### src/rtl/lsu.sv
// Load/store unit between execute and the 64-bit synchronous data SRAM.
// One request at a time: IDLE -> ACCESS -> (WAIT) -> RESP, or IDLE -> RESP on a bad request.
module lsu #(
    parameter int ADDR_W = 12
) (
    input  logic              clk,
    input  logic              rstn,
    input  logic              req_valid,
    output logic              req_ready,
    input  logic              req_we,
    input  logic [2:0]        req_funct3,
    input  logic [ADDR_W-1:0] req_addr,
    input  logic [63:0]       req_wdata,
    output logic              resp_valid,
    input  logic              resp_ready,
    output logic [63:0]       resp_rdata,
    output logic              resp_err,
    output logic              mem_en,
    output logic              mem_we,
    output logic [7:0]        mem_be,
    output logic [ADDR_W-4:0] mem_addr,
    output logic [63:0]       mem_wdata,
    input  logic [63:0]       mem_rdata,
    output logic [1:0]        dbg_state
);

    // Handshakes: a transfer happens on a rising edge where valid and ready are both 1;
    // the sender holds valid and its payload stable until that edge.

    typedef enum logic [1:0] {
        S_IDLE   = 2'd0,
        S_ACCESS = 2'd1,
        S_WAIT   = 2'd2,
        S_RESP   = 2'd3
    } state_t;

    state_t      state_q, state_d;
    logic        accept;
    logic        we_q;
    logic [2:0]  f3_q;
    logic [2:0]  off_q;

    logic        req_illegal;
    logic [7:0]  req_be;
    logic [63:0] req_wrep;
    logic [63:0] rd_shift;
    logic [63:0] load_ext;

    assign req_ready  = (state_q == S_IDLE);
    assign resp_valid = (state_q == S_RESP);
    assign dbg_state  = state_q;

    always_comb begin
        req_illegal = 1'b0;
        if (req_funct3 == 3'b111) begin
            req_illegal = 1'b1;
        end else if (req_we && req_funct3[2]) begin
            req_illegal = 1'b1;
        end else begin
            case (req_funct3[1:0])
                2'd1:    req_illegal = req_addr[0];
                2'd2:    req_illegal = |req_addr[1:0];
                2'd3:    req_illegal = |req_addr[2:0];
                default: req_illegal = 1'b0;
            endcase
        end
    end

    // Lane mask and replicated data by access size; the shift never overflows on legal requests.
    always_comb begin
        case (req_funct3[1:0])
            2'd0: begin
                req_be   = 8'h01 << req_addr[2:0];
                req_wrep = {8{req_wdata[7:0]}};
            end
            2'd1: begin
                req_be   = 8'h03 << req_addr[2:0];
                req_wrep = {4{req_wdata[15:0]}};
            end
            2'd2: begin
                req_be   = 8'h0F << req_addr[2:0];
                req_wrep = {2{req_wdata[31:0]}};
            end
            default: begin
                req_be   = 8'hFF;
                req_wrep = req_wdata;
            end
        endcase
    end

    assign rd_shift = mem_rdata >> {off_q, 3'b000};

    always_comb begin
        case (f3_q)
            3'b000:  load_ext = {{56{rd_shift[7]}}, rd_shift[7:0]};
            3'b001:  load_ext = {{48{rd_shift[15]}}, rd_shift[15:0]};
            3'b010:  load_ext = {{32{rd_shift[31]}}, rd_shift[31:0]};
            3'b011:  load_ext = rd_shift;
            3'b100:  load_ext = {56'b0, rd_shift[7:0]};
            3'b101:  load_ext = {48'b0, rd_shift[15:0]};
            3'b110:  load_ext = {32'b0, rd_shift[31:0]};
            default: load_ext = 64'b0;
        endcase
    end

    always_comb begin
        state_d = state_q;
        accept  = 1'b0;
        case (state_q)
            S_IDLE: begin
                if (req_valid) begin
                    accept  = 1'b1;
                    state_d = req_illegal ? S_RESP : S_ACCESS;
                end
            end
            S_ACCESS: state_d = we_q ? S_RESP : S_WAIT;
            S_WAIT:   state_d = S_RESP;
            S_RESP:   if (resp_ready) state_d = S_IDLE;
            default:  state_d = S_IDLE;
        endcase
    end

    always_ff @(posedge clk or negedge rstn) begin
        if (!rstn) state_q <= S_IDLE;
        else       state_q <= state_d;
    end

    // mem_en/we/be/wdata pulse for exactly the ACCESS cycle and rest at zero otherwise.
    always_ff @(posedge clk or negedge rstn) begin
        if (!rstn) begin
            we_q       <= 1'b0;
            f3_q       <= 3'b0;
            off_q      <= 3'b0;
            mem_en     <= 1'b0;
            mem_we     <= 1'b0;
            mem_be     <= 8'b0;
            mem_addr   <= '0;
            mem_wdata  <= 64'b0;
            resp_rdata <= 64'b0;
            resp_err   <= 1'b0;
        end else begin
            mem_en    <= 1'b0;
            mem_we    <= 1'b0;
            mem_be    <= 8'b0;
            mem_wdata <= 64'b0;
            if (accept) begin
                we_q       <= req_we;
                f3_q       <= req_funct3;
                off_q      <= req_addr[2:0];
                resp_rdata <= 64'b0;
                resp_err   <= req_illegal;
                if (!req_illegal) begin
                    mem_en    <= 1'b1;
                    mem_we    <= req_we;
                    mem_be    <= req_be;
                    mem_addr  <= req_addr[ADDR_W-1:3];
                    mem_wdata <= req_we ? req_wrep : 64'b0;
                end
            end
            if (state_q == S_WAIT) resp_rdata <= load_ext;
        end
    end

endmodule

### config.mk
export PLATFORM = ihp-sg13g2
export DESIGN_NAME = lsu
export DESIGN_NICKNAME = d
export VERILOG_FILES = /design/src/rtl/lsu.sv
export SDC_FILE = /design/constraint.sdc
export NUM_CORES = 1
export LEC_CHECK = 0
export ABC_AREA = 1
export BUFFER_PORTS_ARGS = -buffer_cell sg13g2_buf_2
export CAP_MARGIN = 20
export CELL_PAD_IN_SITES_DETAIL_PLACEMENT = 0
export CELL_PAD_IN_SITES_GLOBAL_PLACEMENT = 1
export CORE_ASPECT_RATIO = 1.25
export CORE_MARGIN = 20
export CORE_UTILIZATION = 40
export DETAILED_ROUTE_END_ITERATION = 10
export PLACE_DENSITY = 0.9
export SLEW_MARGIN = 5
export SYNTH_ARGS = -nofsm -noshare
export SYNTH_HDL_FRONTEND = slang
export SYNTH_SLANG_ARGS = --single-unit
### constraint.sdc
create_clock -name clk -period 1.3 [get_ports clk]
set_input_delay 0 -clock clk [delete_from_list [all_inputs] [get_ports clk]]
set_output_delay 0 -clock clk [all_outputs]
set_load 0.01 [all_outputs]
### ihp-sg13g2_excerpts/config.mk
# From ihp-sg13g2/config.mk (excerpt)
# A value set with ?= is a default, which the design's own settings replace.
export DONT_USE_CELLS += \
sg13g2_lgcp_1 \
sg13g2_sighold \
sg13g2_slgcp_1 \
sg13g2_dfrbp_2
export CORE_MARGIN ?= 17.5
export PLACE_DENSITY ?= 0.65
export MIN_ROUTING_LAYER    ?= Metal2
export MAX_ROUTING_LAYER    ?= Metal5
### ihp-sg13g2_excerpts/tech.lef
# From ihp-sg13g2/lef/sg13g2_tech.lef (excerpt)
LAYER Metal1
  TYPE ROUTING ;
  DIRECTION HORIZONTAL ;
  PITCH 0.42 ;
  WIDTH 0.16 ;
END Metal1
LAYER Metal2
  TYPE ROUTING ;
  DIRECTION VERTICAL ;
  PITCH 0.48 ;
  WIDTH 0.20 ;
END Metal2
LAYER Metal3
  TYPE ROUTING ;
  DIRECTION HORIZONTAL ;
  PITCH 0.42 ;
  WIDTH 0.20 ;
END Metal3
LAYER Metal4
  TYPE ROUTING ;
  DIRECTION VERTICAL ;
  PITCH 0.48 ;
  WIDTH 0.20 ;
END Metal4
LAYER Metal5
  TYPE ROUTING ;
  DIRECTION HORIZONTAL ;
  PITCH 0.42 ;
  WIDTH 0.20 ;
END Metal5
# From ihp-sg13g2/lef/sg13g2_stdcell.lef (excerpt)
SITE CoreSite
  CLASS CORE ;
  SIZE 0.48 BY 3.78 ;
END CoreSite
### ihp-sg13g2_excerpts/setRC.tcl
# From ihp-sg13g2/setRC.tcl (excerpt)
# kohm/um and pF/um, for estimates until the routed wires are extracted.
set_layer_rc -layer Metal2 -resistance 2.53519E-03 -capacitance 1.69121E-04
set_layer_rc -layer Metal3 -resistance 1.54329E-03 -capacitance 1.82832E-04
set_layer_rc -layer Metal4 -resistance 6.31424E-04 -capacitance 1.66454E-04
set_layer_rc -layer Metal5 -resistance 6.84051E-04 -capacitance 8.57431E-05
set_wire_rc -signal -resistance 2.07259E-03 -capacitance 1.73072E-04
set_wire_rc -clock -resistance 2.48603E-03 -capacitance 1.44812E-04
### ihp-sg13g2_excerpts/cells.lib
/* Excerpt of the cell library that the flow read, with its values unchanged. Cells: for some kinds
   of gate, the type with the most total area after synthesis of the first run. It also covers part
   of the worst setup path after synthesis of the first run. Delay tables are given for some arcs of
   that path. Where several tables fit an arc's edges, the slowest sets its delay; tables that set
   no delay on this path are left out. The other tables are samples, cut to their first index
   points. Everything else is left out. */
/* ihp-sg13g2/lib/sg13g2_stdcell_typ_1p20V_25C.lib */
library (sg13g2_stdcell_typ_1p20V_25C) {
  delay_model : table_lookup;
  capacitive_load_unit (1,pf);
  leakage_power_unit : "1pW";
  time_unit : "1ns";
  voltage_unit : "1V";
  nom_temperature : 25;
  nom_voltage : 1.2;
  operating_conditions (sg13g2_stdcell_typ_1p20V_25C) {
    process : 1;
    temperature : 25;
    voltage : 1.2;
  }
  lu_table_template (TIMING_DELAY_7x7ds1) {
    variable_1 : input_net_transition;
    variable_2 : total_output_net_capacitance;
  }
  power_lut_template (passive_POWER_7x1ds1) {
    variable_1 : input_transition_time;
  }
  cell (sg13g2_a21oi_1) {
    area : 9.072;
    cell_leakage_power : 114.477;
    pin (Y) {
      direction : "output";
      function : "!((A1*A2)+B1)";
      max_capacitance : 0.3;
    }
    pin (A1) {
      direction : "input";
      capacitance : 0.00301392;
      rise_capacitance : 0.00298592;
      fall_capacitance : 0.00304192;
    }
    pin (A2) {
      direction : "input";
      capacitance : 0.00304949;
      rise_capacitance : 0.00309582;
      fall_capacitance : 0.00300316;
    }
    pin (B1) {
      direction : "input";
      capacitance : 0.00287829;
      rise_capacitance : 0.0029488;
      fall_capacitance : 0.00280779;
    }
  }
  cell (sg13g2_dfrbpq_1) {
    area : 48.9888;
    cell_leakage_power : 510.516;
    pin (Q) {
      direction : "output";
      function : "IQ";
      max_capacitance : 0.3;
    }
    pin (CLK) {
      direction : "input";
      capacitance : 0.00276968;
      rise_capacitance : 0.00296935;
      fall_capacitance : 0.00253673;
      internal_power () {
        rise_power (passive_POWER_7x1ds1) {
          index_1 ("0.0186, 0.0966, 0.174");
          values ( \
            "0.0110468, 0.0106605, 0.0106869" \
          );
        }
      }
    }
    pin (D) {
      direction : "input";
      capacitance : 0.00141962;
      rise_capacitance : 0.00140953;
      fall_capacitance : 0.00142972;
    }
    pin (RESET_B) {
      direction : "input";
      capacitance : 0.00508666;
      rise_capacitance : 0.00509659;
      fall_capacitance : 0.00507838;
    }
    ff (IQ,IQN) {
      clear : "RESET_B'";
      clocked_on : "CLK";
      next_state : "D";
    }
  }
  cell (sg13g2_nand2_1) {
    area : 7.2576;
    cell_leakage_power : 81.2456;
    pin (Y) {
      direction : "output";
      function : "!(A*B)";
      max_capacitance : 0.3;
    }
    pin (A) {
      direction : "input";
      capacitance : 0.00288593;
      rise_capacitance : 0.00292764;
      fall_capacitance : 0.00284422;
    }
    pin (B) {
      direction : "input";
      capacitance : 0.00297812;
      rise_capacitance : 0.00309603;
      fall_capacitance : 0.0028602;
    }
  }
  cell (sg13g2_nor2_2) {
    area : 10.8864;
    pin (Y) {
      direction : "output";
      function : "!(A+B)";
      max_capacitance : 0.3;
      timing () {
        related_pin : "A";
        timing_sense : negative_unate;
        timing_type : combinational;
        cell_fall (TIMING_DELAY_7x7ds1) {
          index_1 ("0.0186, 0.0966, 0.174, 0.3294, 0.6408, 1.263, 2.5074");
          index_2 ("0.001, 0.0234, 0.039, 0.0648, 0.108, 0.18, 0.3");
          values ( \
            "0.0236448, 0.0508169, 0.0683908, 0.097183, 0.145152, 0.224997, 0.357875", \
            "0.0488899, 0.091966, 0.11369, 0.145627, 0.195128, 0.275196, 0.407952", \
            "0.0630889, 0.119788, 0.147083, 0.184969, 0.24015, 0.323685, 0.457255", \
            "0.0821447, 0.160538, 0.196736, 0.246165, 0.313683, 0.409898, 0.552432", \
            "0.107761, 0.21851, 0.269656, 0.336558, 0.427792, 0.549322, 0.718819", \
            "0.140389, 0.295625, 0.369342, 0.466302, 0.592059, 0.759088, 0.979223", \
            "0.180284, 0.392225, 0.497334, 0.637543, 0.821696, 1.05597, 1.36156" \
          );
        }
      }
    }
    pin (A) {
      direction : "input";
      capacitance : 0.00580332;
      rise_capacitance : 0.0057576;
      fall_capacitance : 0.00584904;
    }
    pin (B) {
      direction : "input";
      capacitance : 0.00560432;
      rise_capacitance : 0.00575112;
      fall_capacitance : 0.00545751;
    }
  }
  cell (sg13g2_o21ai_1) {
    area : 9.072;
    cell_leakage_power : 126.64;
    pin (Y) {
      direction : "output";
      function : "!((A1+A2)*B1)";
      max_capacitance : 0.3;
      timing () {
        related_pin : "B1";
        timing_sense : negative_unate;
        timing_type : combinational;
        when : "(!A1 * A2)";
        cell_rise (TIMING_DELAY_7x7ds1) {
          index_1 ("0.0186, 0.0966, 0.174, 0.3294, 0.6408, 1.263, 2.5074");
          index_2 ("0.001, 0.0234, 0.039, 0.0648, 0.108, 0.18, 0.3");
          values ( \
            "0.0262113, 0.103863, 0.156151, 0.242507, 0.386914, 0.627693, 1.0289", \
            "0.049992, 0.147256, 0.200681, 0.287231, 0.43188, 0.672791, 1.0747", \
            "0.0625123, 0.18345, 0.241251, 0.329751, 0.474512, 0.715363, 1.11694", \
            "0.0802571, 0.241576, 0.311932, 0.411152, 0.56194, 0.803997, 1.20556", \
            "0.103777, 0.328262, 0.421662, 0.547293, 0.722422, 0.979961, 1.38616", \
            "0.13537, 0.446501, 0.576663, 0.744918, 0.972709, 1.28196, 1.72688", \
            "0.176977, 0.604649, 0.788552, 1.02673, 1.33513, 1.7471, 2.29607" \
          );
        }
      }
    }
    pin (A1) {
      direction : "input";
      capacitance : 0.00337155;
      rise_capacitance : 0.00346418;
      fall_capacitance : 0.00327892;
    }
    pin (A2) {
      direction : "input";
      capacitance : 0.0033406;
      rise_capacitance : 0.00352754;
      fall_capacitance : 0.00315366;
    }
    pin (B1) {
      direction : "input";
      capacitance : 0.00320963;
      rise_capacitance : 0.00329962;
      fall_capacitance : 0.00311964;
    }
  }
}
# Use of the excerpt's cells after synthesis of the first run
[synth_cell_usage]
columns = ["lib_cell", "count", "total_area_um2"]
rows = [
  ["dfrbpq_1", 157, 7691.2],
  ["nand2_1", 241, 1749.1],
  ["a21oi_1", 115, 1043.3],
  ["o21ai_1", 104, 943.5],
  ["nor2_2", 5, 54.4],
  ["other types (22)", 498, 4821.7],
  ["total", 1120, 16303.3],
]

# Worst setup path after synthesis of the first run, arc by arc
# Ideal clock, no wire load.
[synth_launch]
kind = "register to register"
launch_clock_arrival_ns = 0.0000
[synth_arcs]
columns = ["lib_cell", "pins", "edges", "in_slew_ns", "load_pF", "cell_delay_ns", "t_out_ns"]
rows = [
  ["dfrbpq_1", "CLK->Q", "rise->fall", 0.0000, 0.0168, 0.1839, 0.1839],
  ["buf_16", "A->X", "fall->fall", 0.0597, 0.0474, 0.0910, 0.2748],
  ["buf_16", "A->X", "fall->fall", 0.0261, 0.0365, 0.0730, 0.3479],
  ["o21ai_1", "A1->Y", "fall->rise", 0.0230, 0.0062, 0.1049, 0.4528],
  ["nand3_1", "C->Y", "rise->fall", 0.0975, 0.0088, 0.1325, 0.5853],
  ["a21oi_2", "A2->Y", "fall->rise", 0.1006, 0.0148, 0.1217, 0.7070],
  ["nor2_2", "A->Y", "rise->fall", 0.0941, 0.0084, 0.0622, 0.7692],
  ["buf_8", "A->X", "fall->fall", 0.0424, 0.0813, 0.1028, 0.8719],
  ["buf_16", "A->X", "fall->fall", 0.0461, 0.0550, 0.0858, 0.9578],
  ["nand2_2", "A->Y", "fall->rise", 0.0271, 0.0057, 0.0295, 0.9873],
  ["nand2_2", "A->Y", "rise->fall", 0.0338, 0.0031, 0.0367, 1.0240],
  ["o21ai_1", "B1->Y", "fall->rise", 0.0462, 0.0014, 0.0362, 1.0601],
]
[synth_capture]
arrival_ns = 1.0601
required_time_ns = 1.1699
slack_ns = 0.1098

==> results.json, run 1 <==
{
  "cts_tree": "done",
  "h-tree-depth": 5,
  "worst_slew_pin_slew_ns": 0.401,
  "total_power_mw": 23.1,
  "comb_power_share": 0.396,
  "die_area_um2": 58600,
  "drive_gt1_frac": 0.302,
  "synth_cell_type_count": 27,
  "syn_to_final_growth_pct": 44.1,
  "fin_crit_ns": 1.39,
  "utilization": 0.585,
  "grt_max_degree": 17,
  "p_per_area_nw_per_um2": 982,
  "syn_nets": 1268,
  "swShare": 0.308,
  "route.metal3.wl_um": 21200,
  "drv_fanout": 1,
  "worst_setup_path_start_kind": "flop",
  "ios": 300,
  "core_area_um2": 40100,
  "hold_viol_final": 0,
  "violations": "max-fanout violations, negative setup slack",
  "drc": 0,
  "die_h_um": 266,
  "critPathMaxFanout": 8,
  "synth_area_per_cell_um2": 14.6,
  "min_path_type": "input port to flop",
  "netlist.area_leader.share": 0.472,
  "track_usage": 0.120,
  "grt_first_pass_wirelength_um": 77800,
  "n_antenna_cell": 0,
  "drtIter0Drc": 818,
  "worstPathRequired_ns": 1.55,
  "tap_cells": 0,
  "hpwl_um": 39600,
  "metal4_wirelength_um": 5090,
  "nets": 1863,
  "grt-ovfl-total": 0,
  "finalCritPeriodShare": 1.07,
  "fmaxAchievable_mhz": 718,
  "synth_flop_cell": "dfrbpq_1",
  "synthTopCellsByArea": "dfrbpq_1 (47%), nand2_1 (11%), a21oi_1 (6.4%), o21ai_1 (5.8%), nand3_1 (4.1%)",
  "ys_seq_elements": 157,
  "power.leakage_nw": 1250,
  "clk_pin_slew_ns": 0.03,
  "wl_um": 55100,
  "antenna_found_initial": 0,
  "status": "complete, but fails checks",
  "dr.pass1.iters": 4,
  "synth_warnings": 1,
  "synthMostInstantiatedCell": "nand2_1",
  "num_rows": 59,
  "slew_headroom": 0.840,
  "rsz0062_at_grt": "yes",
  "p_seq_frac": 0.372,
  "hold_ws_ns": 0.0579,
  "ant_nets": 0,
  "setup_viol": 40,
  "netlist_area_um2": 16300,
  "ys_top_cells_by_count": "nand2_1 (241), dfrbpq_1 (157), a21oi_1 (115), o21ai_1 (104), inv_1 (91)",
  "wire_per_inst_um": 32.1,
  "avgViaCountPerCell": 6.17,
  "cpPeakStageDelay_ns": 0.21,
  "crit_type": "flop to flop",
  "vias": 10600,
  "io_buffers": 299,
  "p_sw_mw": 7.11,
  "arrival_ns": 1.64,
  "finClkSkew_ns": 0.00888,
  "cts_buffer_depth": 3,
  "root_buffer": "buf_8",
  "cp-end-kind": "flop",
  "start_util": 0.406,
  "synthCells": 1120,
  "wl_metal2_um": 28700,
  "clkPwrFrac": 0.232,
  "cpMaxStageDelayCell": "dfrbpq_2",
  "cts_made_buffers": 49,
  "crit_path_cell_trace": "buf_8, buf_16, buf_16, buf_16, buf_1, o21ai_1, nand2_1, o21ai_1, nand2b_1, nand3_1, nand2_1, nand2_1",
  "insertion_delay_ns": 0.38,
  "finalWorstSetupSlack_ns": -0.0923,
  "clock_sinks": 157,
  "gp_congestion": 0.623,
  "peakVddDrop_mv": 21.0,
  "synth-seq-area-share": 0.472,
  "cap_violations": 0,
  "slew_viol_final": 0,
  "chipWidth_um": 221,
  "p_int_mw": 16.0,
  "yosysTopAreaCell": "dfrbpq_1",
  "grt_pass1_vias": 10100
}
==> final cells by class <==
cell class,count,area [um^2]
Clock buffer,49,1500
Clock inverter,3,16.3
Fill cell,2063,16600
Inverter,97,564
Multi-Input combinational cell,781,7060
Sequential cell,157,7690
Timing Repair Buffer,629,6660
==> power by group through the flow <==
stage / combinational, mW / clock (mW) / sequential, mW
final: 9.14 / 5.35 / 8.59
after global routing: 9.94 / 5.57 / 8.67
after CTS: 8.18 / 5.35 / 8.59
after detailed placement: 7.70 / 0 / 8.62
after global placement: 7.58 / 0 / 8.60
after floorplan: 4.81 / 0 / 8.69
==> critical path, delay by kind of cell, from the launching register on <==
kind            cells  cell delay (ns)
simple gates        5             0.44
buf+inv             5             0.38
compound gates      2             0.24
flops               1             0.21
==> routing by layer <==
metal,GRT usage,vias to the layer above,part of all wire
Metal5,0,-,0.0027
Metal2,0.317,4950,0.52
Metal3,0.164,636,0.39
Metal1,-,4974,-
Metal4,0.0203,30,0.092
==> registers in the layout (all words and copies together) (netlist names) <==
signal	cells
mem_we	1
mem_be	8
f3_q	3
mem_addr	9
resp_rdata	64
we_q	1
mem_wdata	64
off_q	3
mem_en	1
dbg_state	2
resp_err	1
==> stage by stage <==
| stage | setup TNS, ns | std cells | instance area [um^2] | worst slack (ns) |
|---|---|---|---|---|
| after detailed placement | -2.35 | 1557 | 19800 | -0.155 |
| after CTS | -0.0162 | 1705 | 22900 | -0.0162 |
| after global routing | -5.11 | 1716 | 23500 | -0.146 |
| final | -1.04 | 1716 | 23500 | -0.0923 |
| after floorplan | 0 | 1120 | 16300 | 0.110 |
| after global placement | -0.0636 | 1555 | 19800 | -0.0365 |
==> final timing paths <==
| path | startpoint | endpoint | slack, ns | cells past startpoint |
|---|---|---|---|---|
| min reg2reg | resp_rdata[46]$_DFFE_PN0P_ | resp_rdata[46]$_DFFE_PN0P_ | 0.29 | 2 |
| min | req_addr[1] | off_q[1]$_DFFE_PN0P_ | 0.06 | 3 |
| max in group asynchronous | rstn | mem_wdata[4]$_DFF_PN0_ | 0.79 | 3 |
| max reg2reg | off_q[0]$_DFFE_PN0P_ | resp_rdata[38]$_DFFE_PN0P_ | -0.09 | 12 |
| min in group asynchronous | rstn | resp_rdata[52]$_DFFE_PN0P_ | 0.08 | 2 |
| max | off_q[0]$_DFFE_PN0P_ | resp_rdata[38]$_DFFE_PN0P_ | -0.09 | 12 |
==> layout by cell type, fill, tap and decap left out, drive strengths merged <==
master,synthesis,routed
buf,85,591
nand2,281,281
dfrbpq,157,157
a21oi,127,127
o21ai,104,104
inv,97,100
dlygate4sd3,0,85
nand3,73,73
nor2,64,64
nand2b,34,34
nor3,32,32
a22oi,25,25
nor2b,18,18
mux2,15,15
a21o,3,3
nand4,2,2
dlygate4sd2,0,2
nand3b,1,1
nor4,1,1
and2,1,1
==> kinds of logic (layout without fill, tap and decap cells) <==
logic type,after synthesis,in the layout,synth area share
buf+inv,182,778,0.105
flops,157,157,0.472
simple gates,507,507,0.255
compound gates,259,259,0.152
mux,15,15,0.0167
==> timing repair <==
action	4_1_cts	5_1_grt
setup buffers	10	14
hold buffers	87	0
endpoints found under the hold margin	88	0
pin swaps	12	21
resized for setup	19	82
endpoints found under the setup margin	51	115
Note: power is estimated with default switching activity, not from simulation.
==> run 2, diff against run 1 <==
- CORE_UTILIZATION: 40 -> 37
- PLACE_DENSITY: 0.9 -> 0.87
- clock period: 1.3 -> 1.2 ns (I/O delays scaled with it)
==> run 2 against run 1 <==
The run still ends with max-fanout violations, negative setup slack unresolved. Routed wire length shrank 2.4%. Critical path depth grew 1. Cell count up 1.5%. Critical endpoint is now mem_be[0]$_DFF_PN0_. Largest cell class unchanged. Highest routed layer unchanged.
==> results.json, run 2 (synthesis results as in run 1) <==
{
  "clk_pin_slew_ns": 0.02,
  "h-tree-depth": 5,
  "worst_slew_pin_slew_ns": 0.327,
  "grt-ovfl-total": 0,
  "tns_ns": -3.47,
  "antenna_found_initial": 0,
  "arrival_ns": 1.60,
  "drive_gt1_frac": 0.315,
  "hold_viol_final": 0,
  "cts_made_buffers": 49,
  "slew_viol_final": 0,
  "grt_pass1_vias": 10100,
  "start_util": 0.378,
  "worst_setup_path_start_kind": "input port",
  "slew_headroom": 0.869,
  "track_usage": 0.109,
  "n_antenna_cell": 0,
  "ios": 300,
  "fin_crit_ns": 1.36,
  "p_int_mw": 17.4,
  "critPathMaxFanout": 4,
  "root_buffer": "buf_8",
  "status": "complete, but fails checks",
  "worstPathRequired_ns": 1.44,
  "drv_fanout": 1,
  "place_inst": 1582,
  "violations": "max-fanout violations, negative setup slack",
  "power.leakage_nw": 1410,
  "chipWidth_um": 228,
  "layout_commonest_cell": "buf_2",
  "peakVddDrop_mv": 23.2,
  "finalCritPeriodShare": 1.13,
  "swShare": 0.309,
  "hpwl_um": 41000,
  "total_power_mw": 25.1,
  "num_rows": 61,
  "cpMostUsedCell": "buf_1",
  "finalWorstSetupSlack_ns": -0.162,
  "final_cell_mix": "buf_2 (343), nand2_1 (228), buf_1 (174)",
  "die_area_um2": 62600,
  "dr.pass1.iters": 5,
  "grt_first_pass_wirelength_um": 76200,
  "fin_cells": 1742,
  "fmaxAchievable_mhz": 734,
  "insertion_delay_ns": 0.37,
  "clkPwrFrac": 0.230,
  "drc": 0,
  "nets": 1889,
  "core_area_um2": 43200,
  "rsz0062_at_grt": "yes",
  "drtIter0Drc": 765,
  "cts_buffer_depth": 3,
  "tap_cells": 0,
  "cts_tree": "done",
  "cp-end-kind": "flop",
  "finClkSkew_ns": 0.00780,
  "stdcell_area_um2": 23800,
  "avgViaCountPerCell": 5.99,
  "crit_type": "input port to flop",
  "wire_per_inst_um": 30.9,
  "clock_sinks": 157,
  "io_buffers": 299,
  "nFillCells": 2376,
  "reg_top3": "mem_wdata x64, resp_rdata x64, mem_addr x9",
  "ant_nets": 0,
  "syn_to_final_growth_pct": 46.2,
  "p_per_area_nw_per_um2": 1050,
  "cpPeakStageDelay_ns": 0.40,
  "p_sw_mw": 7.75,
  "dpl-instance-area_um2": 20200,
  "cap_violations": 0,
  "wl_um": 53800,
  "min_path_type": "input port to flop",
  "vias": 10400,
  "gp_congestion": 0.623,
  "crit_path_cell_trace": "buf_2, dlygate4sd3_1, nor2_2, nand2_2, buf_1, buf_1, buf_1, buf_1, buf_1, buf_1, buf_1, dlygate4sd3_1, a21oi_1",
  "cpMaxStageDelayCell": "dlygate4sd3_1",
  "die_h_um": 275,
  "p_seq_frac": 0.370,
  "grt_max_degree": 17,
  "setup_viol": 84,
  "comb_power_share": 0.400
}
## run 2: changes by cell type in the layout (fill, tap and decap cells not counted), moves of 2 or more
| cell | delta |
|---|---|
| buf_1 | +6 |
| buf_16 | -2 |
| buf_2 | +13 |
| buf_4 | -3 |
| buf_8 | +10 |
| dlygate4sd3_1 | +2 |
| inv_1 | -2 |
| inv_2 | +3 |
| nand2_1 | -5 |
| nand2_2 | +5 |
| nor3_1 | -3 |
| nor3_2 | +3 |
## run 2: metal layers
metal | share of wire | global-route usage | wire length [um]
Metal5 | 0.0011 | 0 | 57
Metal4 | 0.065 | 0.00519 | 3490
Metal3 | 0.40 | 0.158 | 21700
Metal2 | 0.53 | 0.285 | 28500
## run 2: per-stage QoR
stage                     utilization  hold slack (ns)  setup slack (ns)
after floorplan                     -           0.0888           0.00979
after global placement          0.468            0.165            -0.139
after detailed placement        0.468            0.168            -0.218
after CTS                       0.546         0.000963           -0.0872
after global routing            0.552          0.00617            -0.206
final                           0.552           0.0128            -0.162
## run 2: area by class of cell
class	instances	area (um^2)	area share
clock inverter	3	16.3	0.000685
inverter	97	564	0.0237
sequential	157	7690	0.323
multi-input combinational	781	7110	0.298
clock buffer	49	1500	0.0631
timing repair buffer	655	6960	0.292
## run 2: critical path: cells and delay by family
kind / cells / cell delay (ns)
buffers and inverters: 10 / 1.33
and+or+nand+nor: 2 / 0.19
AOI/OAI and AO/OA: 1 / 0.08
## run 2: final timing paths
kind	startpoint	cells past startpoint	to	slack (ns)
worst max-delay path	req_addr[0]	13	mem_be[0]$_DFF_PN0_	-0.16
worst min-delay path	req_addr[0]	6	mem_be[2]$_DFF_PN0_	0.01
worst max register to register	off_q[0]$_DFFE_PN0P_	12	resp_rdata[22]$_DFFE_PN0P_	-0.11
worst min register to register	resp_rdata[47]$_DFFE_PN0P_	2	resp_rdata[47]$_DFFE_PN0P_	0.29
max in group asynchronous	rstn	4	mem_en$_DFF_PN0_	0.47
min in group asynchronous	rstn	3	resp_rdata[6]$_DFFE_PN0P_	0.38
## run 2: power by group through the flow
stage	clock [mW]	sequential, mW	combinational [mW]
detailed placement	0	9.35	8.88
finish	5.77	9.30	10.1
CTS	5.81	9.30	9.72
floorplan	0	9.41	5.21
global route	6.04	9.39	10.9
global placement	0	9.33	8.78
## run 2: what timing repair did
action,CTS,global route
setup buffers,11,11
hold endpoints to repair,88,4
hold buffers,87,4
resized for setup,56,37
endpoints found under the setup margin,71,121
pin swaps,21,24
